[src/rtl/otter_pc_sequencer.sv]
// OTTER multicycle PC/control sequencer: INIT/FETCH/EXEC/WB/INTR.
// Drives pc_sel/pc_write, memory and regfile strobes, and trap pulses.
//
// Ports:
//   CLK, RST       clock, async active-high reset
//   is_load..      decoded instruction class flags
//   br_taken       branch condition (EXEC)
//   rf_we_dec      decoder register-write request
//   mem_we_dec     decoder store request
//   intr, mie      interrupt request and enable
//   pc_sel         next-PC select code
//   pc_write       PC load enable
//   mem_rden1/2    imem / dmem read enables
//   mem_we2        dmem write enable
//   reg_write      regfile write enable
//   int_taken      interrupt-entry pulse
//   mret_exec      MRET pulse
//   state_dbg      current state encoding
module otter_pc_sequencer #(
  parameter int unsigned INIT_CYCLES = 1
) (
  input  logic       CLK,
  input  logic       RST,
  input  logic       is_load,
  input  logic       is_jal,
  input  logic       is_jalr,
  input  logic       is_branch,
  input  logic       br_taken,
  input  logic       is_mret,
  input  logic       rf_we_dec,
  input  logic       mem_we_dec,
  input  logic       intr,
  input  logic       mie,
  output logic [2:0] pc_sel,
  output logic       pc_write,
  output logic       mem_rden1,
  output logic       mem_rden2,
  output logic       mem_we2,
  output logic       reg_write,
  output logic       int_taken,
  output logic       mret_exec,
  output logic [2:0] state_dbg
);

  localparam logic [2:0] ST_INIT  = 3'd0;
  localparam logic [2:0] ST_FETCH = 3'd1;
  localparam logic [2:0] ST_EXEC  = 3'd2;
  localparam logic [2:0] ST_WB    = 3'd3;
  localparam logic [2:0] ST_INTR  = 3'd4;

  localparam logic [2:0] SEL_PC4  = 3'b000;
  localparam logic [2:0] SEL_JALR = 3'b001;
  localparam logic [2:0] SEL_BR   = 3'b010;
  localparam logic [2:0] SEL_JAL  = 3'b011;
  localparam logic [2:0] SEL_MTVEC = 3'b100;
  localparam logic [2:0] SEL_MEPC = 3'b101;

  localparam logic [3:0] INIT_LAST = 4'(INIT_CYCLES - 1);

  logic [2:0] state_q, state_d;
  logic [3:0] cnt_q, cnt_d;
  logic       pend_q, pend_d;

  logic       irq_go;
  logic [2:0] jump_sel;

  // Trap request seen at an instruction boundary.
  assign irq_go = (pend_q | intr) & mie;

  // Non-load control-transfer select, MRET first.
  always_comb begin
    jump_sel = SEL_PC4;
    if (is_mret)
      jump_sel = SEL_MEPC;
    else if (is_jal)
      jump_sel = SEL_JAL;
    else if (is_jalr)
      jump_sel = SEL_JALR;
    else if (is_branch && br_taken)
      jump_sel = SEL_BR;
  end

  // Pending latch: a new request wins over the clear when leaving INTR,
  // and mie has no effect on holding it.
  always_comb begin
    pend_d = pend_q;
    if (state_q == ST_INTR)
      pend_d = 1'b0;
    if (intr)
      pend_d = 1'b1;
  end

  always_comb begin
    state_d   = ST_INIT;
    cnt_d     = cnt_q;
    pc_sel    = SEL_PC4;
    pc_write  = 1'b0;
    mem_rden1 = 1'b0;
    mem_rden2 = 1'b0;
    mem_we2   = 1'b0;
    reg_write = 1'b0;
    int_taken = 1'b0;
    mret_exec = 1'b0;
    case (state_q)
      ST_INIT: begin
        if (cnt_q == INIT_LAST) begin
          state_d = ST_FETCH;
        end else begin
          state_d = ST_INIT;
          cnt_d   = cnt_q + 4'd1;
        end
      end
      ST_FETCH: begin
        mem_rden1 = 1'b1;
        state_d   = ST_EXEC;
      end
      ST_EXEC: begin
        if (is_load) begin
          mem_rden2 = 1'b1;
          state_d   = ST_WB;
        end else begin
          pc_write  = 1'b1;
          reg_write = rf_we_dec;
          mem_we2   = mem_we_dec;
          pc_sel    = jump_sel;
          mret_exec = is_mret;
          // MRET returns to the interrupted stream for one instruction.
          if (irq_go && !is_mret)
            state_d = ST_INTR;
          else
            state_d = ST_FETCH;
        end
      end
      ST_WB: begin
        reg_write = 1'b1;
        pc_write  = 1'b1;
        state_d   = irq_go ? ST_INTR : ST_FETCH;
      end
      ST_INTR: begin
        pc_write  = 1'b1;
        pc_sel    = SEL_MTVEC;
        int_taken = 1'b1;
        state_d   = ST_FETCH;
      end
      default: begin
        state_d = ST_INIT;
      end
    endcase
  end

  always_ff @(posedge CLK or posedge RST) begin
    if (RST) begin
      state_q <= ST_INIT;
      cnt_q   <= 4'd0;
      pend_q  <= 1'b0;
    end else begin
      state_q <= state_d;
      cnt_q   <= cnt_d;
      pend_q  <= pend_d;
    end
  end

  assign state_dbg = state_q;

endmodule

[config.mk]
export PLATFORM = ihp-sg13g2
export DESIGN_NAME = otter_pc_sequencer
export DESIGN_NICKNAME = d
export VERILOG_FILES = /design/src/rtl/otter_pc_sequencer.sv
export SDC_FILE = /design/constraint.sdc
export NUM_CORES = 1
export LEC_CHECK = 0
export ABC_AREA = 0
export ABC_CLOCK_PERIOD_IN_PS = 1350
export BUFFER_PORTS_ARGS = -buffer_cell sg13g2_buf_1
export CAP_MARGIN = 0
export CORE_AREA = 20 20 83 86
export CTS_CLUSTER_DIAMETER = 60
export CTS_CLUSTER_SIZE = 5
export DETAILED_ROUTE_END_ITERATION = 10
export DIE_AREA = 0 0 103 106
export HOLD_SLACK_MARGIN = 0.15
export MAX_ROUTING_LAYER = Metal4
export SETUP_SLACK_MARGIN = 0.2
export SLEW_MARGIN = 40
export SYNTH_ARGS = -nofsm -noshare
export SYNTH_HDL_FRONTEND = slang
export SYNTH_SLANG_ARGS = --single-unit
[constraint.sdc]
create_clock -name CLK -period 1.35 [get_ports CLK]
set_input_delay 0 -clock CLK [delete_from_list [all_inputs] [get_ports CLK]]
set_output_delay 0 -clock CLK [all_outputs]
set_load 0.05 [all_outputs]
# Yosys cells after proc, flatten, opt, wreduce, memory -nomap -nowiden
# Cells that the tools add are included.
[totals]
reg_bits = 8
latchBits = 0
ram_bits = 0
mem_bits_ro = 0
inputBits = 12
output_inout_bits = 13
elab_cells = 44
n_memories = 0
[op_classes]
n_addsub = 1
multipliers = 0
div_mod_pow = 0
order_cmp = 0
eq_ne = 4
shifts = 0
muxes = 25
bitwise = 3
n_reduce_logical = 8
[op_table]
columns = ["op", "count"]
rows = [
  ["3-bit two-way mux", 5],
  ["3-bit case mux with 5 select lines", 1],
  ["1-bit two-way mux", 13],
  ["3-bit by 2-bit == test with 1-bit output (second input constant)", 2],
  ["2-bit two-way mux", 3],
  ["3-bit case mux with 2 select lines", 1],
  ["4-bit by 1-bit adder with 4-bit output (second input constant)", 1],
  ["4-bit zero test", 1],
  ["1-bit case mux with 2 select lines", 2],
  ["3-bit by 1-bit == test with 1-bit output (second input constant)", 1],
  ["3-bit == test (second input constant)", 1],
  ["3-bit zero test", 1],
  ["1-bit logical AND", 2],
  ["2-bit AND reduction", 1],
  ["2-bit nonzero test", 1],
  ["2-bit OR reduction", 1],
  ["1-bit bitwise AND", 1],
  ["1-bit zero test", 1],
  ["1-bit inverter", 1],
  ["1-bit bitwise OR", 1],
]

# Longest topological paths before layout
[logic_depth]
word_depth = 7
depth_mapped = 4
mapped_depth_nobuf = 4

# Worst setup path after synthesis
# No wires, ideal clock.
[synth_path]
kind = "register to output"
start = "register state_q[2], in the netlist state_dbg[2]"
end = "output port pc_sel[0]"
t_arrival_ns = 1.028
t_required_ns = 1.350
slack_ns = 0.322
stages_incl_launch_ff = 4
n_path_buf = 0
cell_sequence = "dfrbpq_1 -> nand2b_2 -> nor3_2 -> nor2b_1"
[synth_via]
elab_chain_cells = 2
[synth_lines]
columns = ["item", "line", "rtl"]
rows = [
  ["from (decl)", "60", "logic [2:0] state_q, state_d;"],
  ["from (signal assigned)", "157", "state_q <= state_d;"],
  ["3-bit == test / 3-bit by 2-bit == test with 1-bit output (equally long branches)", "104", "case (state_q)"],
  ["3-bit case mux with 2 select lines (*)", "104", ""],
  ["to (decl)", "34", "output logic [2:0] pc_sel,"],
]
# Mark *: on every way between the ends. The rest lies on a longest branch, timed or not.

# Final worst setup path
[layout_path]
start = "register state_q[2], in the netlist state_dbg[2]"
end = "output port pc_sel[1]"
# The elaborated chain is that of the path after synthesis.

==> results.md <==
- The flow ran to the end, and the final reports show no timing, DRC or antenna violations.
- The number of pins exceeding their max-slew limit in the final report is 0.
- The total area inside the core boundary comes to 3774 sq um.
- The starting DRC count in detailed routing is 17.
- The number of global-route vias before repair is 427.
- The initial utilization of the core area, before any placement, comes to 21.49%.
- For this design the total switching power over the nets is 0.3807 mW.
- The number of clock sinks is 8.
- The completed layout was analyzed and its total power is 0.9025 mW.
- The first-pass iteration count of the detailed router is 4.
- Setup repair after global routing left no endpoint under its margin.
- The post-placement worst setup slack is 0.4406 ns.
- The wire length of the first global-routing pass is 2.628 mm.
- For this run, the number of Yosys warnings is 1.
- The detail route stage leaves a number of antenna-violating nets equal to 0.
- The clock tree from TritonCTS is done.
- Cell internal power was estimated by the tool at roughly 0.52 mW.
- The later pin in the worst-skew pair is clocked with a latency of around 0.14 ns.
- In this run the count of I/O pins placed on the die edge is 25.
- In this run the number of H-tree levels came out at 1.
- The final worst-path cycle share is just under 80%.
- Sequential cells account for 45.7% of the total power.
- The initial antenna violation count is 0.
- In the routed layout, each cell is associated on average with a via count of about 5.4.
- The number of nets produced by synthesis is 63.
- The setup skew after layout is 0.0003916 ns.
- The critical path capture point type is an output pin.
- The cell area that synthesis handed to floorplanning was 811.0 sq um.
- STA classifies the critical path startpoint as a flip-flop.
- Post-CTS timing repair inserted 0 buffers for setup.
- The weighted congestion reported at the end of routability-driven placement is 0.7294.
- The top cell types in the final layout, fill and taps aside, are 24 x sg13g2_buf_1, 8 x sg13g2_dfrbpq_1, 6 x sg13g2_nor2b_1.
- The die area is 10920 sq um.
- The data arrival time of the critical path is 1.04 ns.
- The total wire length after detailed routing is between 1.5 and 2 mm.
- Synthesis inferred 8 register bits.
- Clock-pin slew was measured on the worst setup and hold paths at 0.04 ns.
- The max-capacitance violation count is 0.
- The setup check on the worst reg-to-reg path leaves a slack of between 0.5 and 0.6 ns.
- At the worst endpoint, the required time is 1.35 ns.
- The antenna cell count is 0.
- The post-route setup TNS is 0 ns.
- Dividing the detail-routed wire length by the instance count gives 22.56 um.
- The switching fraction of total power is 42.18%.
- The commonest non-fill, non-tap cell in the layout is sg13g2_buf_1.
- The max-fanout violation count is 0.
- The horizontal extent of the die is 103 um.
- In the post-route analysis, the smallest setup slack over all paths is 0.3064 ns.
- The setup path with the least slack is of type flip-flop to output pin.
- The buffer depth of the longest clock path is 2.
- The cell type contributing the most total cell area after synthesis is sg13g2_dfrbpq_1.
- The total routing usage reported by global routing is about 3.2%.
- From bottom edge to top edge, the die measures 106 um.
- The distinct cell type count of the synthesized netlist is 18.
- The clock period could shrink to 1.044 ns.
- The fraction of final layout cells sized beyond drive strength 1 is between 7 and 8%.
- The total of endpoints with negative setup slack in the final report is 0.
- Input and output buffers added on the ports amount to 24.
- The clock power share is 9.8%.
- After detailed routing, the number of remaining DRC violations is 0.
- The placed wire-length estimate is 1.530 mm.
- The maximum clock frequency is 958.2 MHz.
- Along the worst path, the maximum fanout reaches 7.
- Yosys attributes the largest share of cell area to sg13g2_dfrbpq_1 48%, sg13g2_nor2b_1 6.7%, sg13g2_o21ai_1 5.6%, sg13g2_xnor2_1 5.4%, sg13g2_a21oi_1 4.5%.
- The average footprint of a synthesized cell is 15.90 sq um.
- Summing over every cut layer, the via total after detailed routing is 434.
- The fraction of post-synthesis cell area in the top cell type by area is between 40% and 50%.
- At the end of the flow, the number of nets in the layout was 94.
- The final hold slack is 0.1924 ns.
- The sequential element share of the synthesized area is 48.32%.
- The signed area change from the synthesized netlist to the final layout is 28.86%.
- For this run the aggregate overflow at the end of global routing stands at 0.
- The leakage power total is 173.1 nW.
- CTS placed an instance of sg13g2_buf_2 at the clock tree root.
- The total power density per cell area is 863.6 nW/um^2.
- The peak ir drop on the vdd network is 3024 uV.
- The share of the core filled with cells in the final layout is 27.69%.
- The number of hold violations in the final report is 0.
- The pin count of the biggest net entering global routing is 9.
- The number of instances in the synthesized netlist is 51.
- The worst-margin pin slew is 0.2317 ns.
- In this run, CTS created clock tree buffers numbering 3.
- The path type of the worst min-delay path is input pin to flip-flop.
- The row count is 16.
- The part of the total power dissipated in combinational logic is 44.5%.
- The worst slew slack as a fraction of its limit is about 90%.
- Tap insertion was completed with 0 tapcells.
-- state kept, by name (all words and copies together) (netlist names) --
register and count:
cnt_q 4, state_dbg 3, pend_q 1
-- cell families after synthesis --
family	after synthesis	share of synthesized area [%]
flops	8	48.32
simple gates	26	31.10
compound gates	11	13.20
buf+inv	3	2.013
xor+xnor	3	5.369
-- cells in the mapped netlist --
cell	count
sg13g2_nand2_1	3
sg13g2_and2_1	2
sg13g2_inv_1	3
sg13g2_nor4_1	2
sg13g2_nor3_1	1
sg13g2_nor2_1	2
sg13g2_or2_1	1
sg13g2_xnor2_1	3
sg13g2_nand4_1	1
sg13g2_nand3_1	1
sg13g2_o21ai_1	5
sg13g2_nor2b_1	6
sg13g2_nor3_2	2
sg13g2_dfrbpq_1	8
sg13g2_nand2b_2	1
sg13g2_nand2b_1	4
sg13g2_a21o_1	2
sg13g2_a21oi_1	4
-- power groups by stage --
stage | combinational, mW | sequential [mW] | clock [mW]
6_report | 0.401 | 0.412 | 0.0887
5_1_grt | 0.432 | 0.415 | 0.102
4_1_cts | 0.407 | 0.411 | 0.0909
3_5_place_dp | 0.403 | 0.416 | 0
3_3_place_gp | 0.401 | 0.415 | 0
2_1_floorplan | 0.252 | 0.467 | 0
-- final timing paths --
kind                                    from           end  cells past startpoint
worst max-delay path            state_dbg[2]     pc_sel[1]                      4
worst min register to register      cnt_q[3]      cnt_q[3]                      1
min in group asynchronous                RST      cnt_q[0]                      2
worst max register to register  state_dbg[0]      cnt_q[3]                      3
max in group asynchronous                RST        pend_q                      2
worst min-delay path                 is_load  state_dbg[1]                      4
-- final cells by class --
type / count / area [sq um]
Fill cell: 271 / 2729
Multi-Input combinational cell: 40 / 402.8
Sequential cell: 8 / 391.9
Timing Repair Buffer: 26 / 206.8
Clock buffer: 3 / 27.22
Inverter: 3 / 16.33
-- worst max-delay path, cell delays in order (launching register included) --
cell and delay, ns:
sg13g2_dfrbpq_1 0.23, sg13g2_nand2b_2 0.19, sg13g2_nor4_1 0.14, sg13g2_nor2b_1 0.13, sg13g2_buf_1 0.21
-- metal layers --
layer   share of wire, %  global-route usage (%)  up-vias  wire length (um)
Metal5                 0                       -        -                 0
Metal3                52                   3.752        2               939
Metal4              0.50                       0        0                 9
Metal2                47                   5.563      195               856
Metal1                 -                       -      237                 -
-- repair_timing --
action,CTS,global route
hold endpoints to repair,3,0
hold buffers,2,0
setup endpoints to repair,0,0
resized for setup,0,0
-- metrics by stage --
stage,cells,instance area (sq um)
2_1_floorplan,51,811.0
3_3_place_gp,75,985.2
3_5_place_dp,75,985.2
4_1_cts,80,1045
5_1_grt,80,1045
6_report,80,1045
Power figures use the tool's default switching activity.
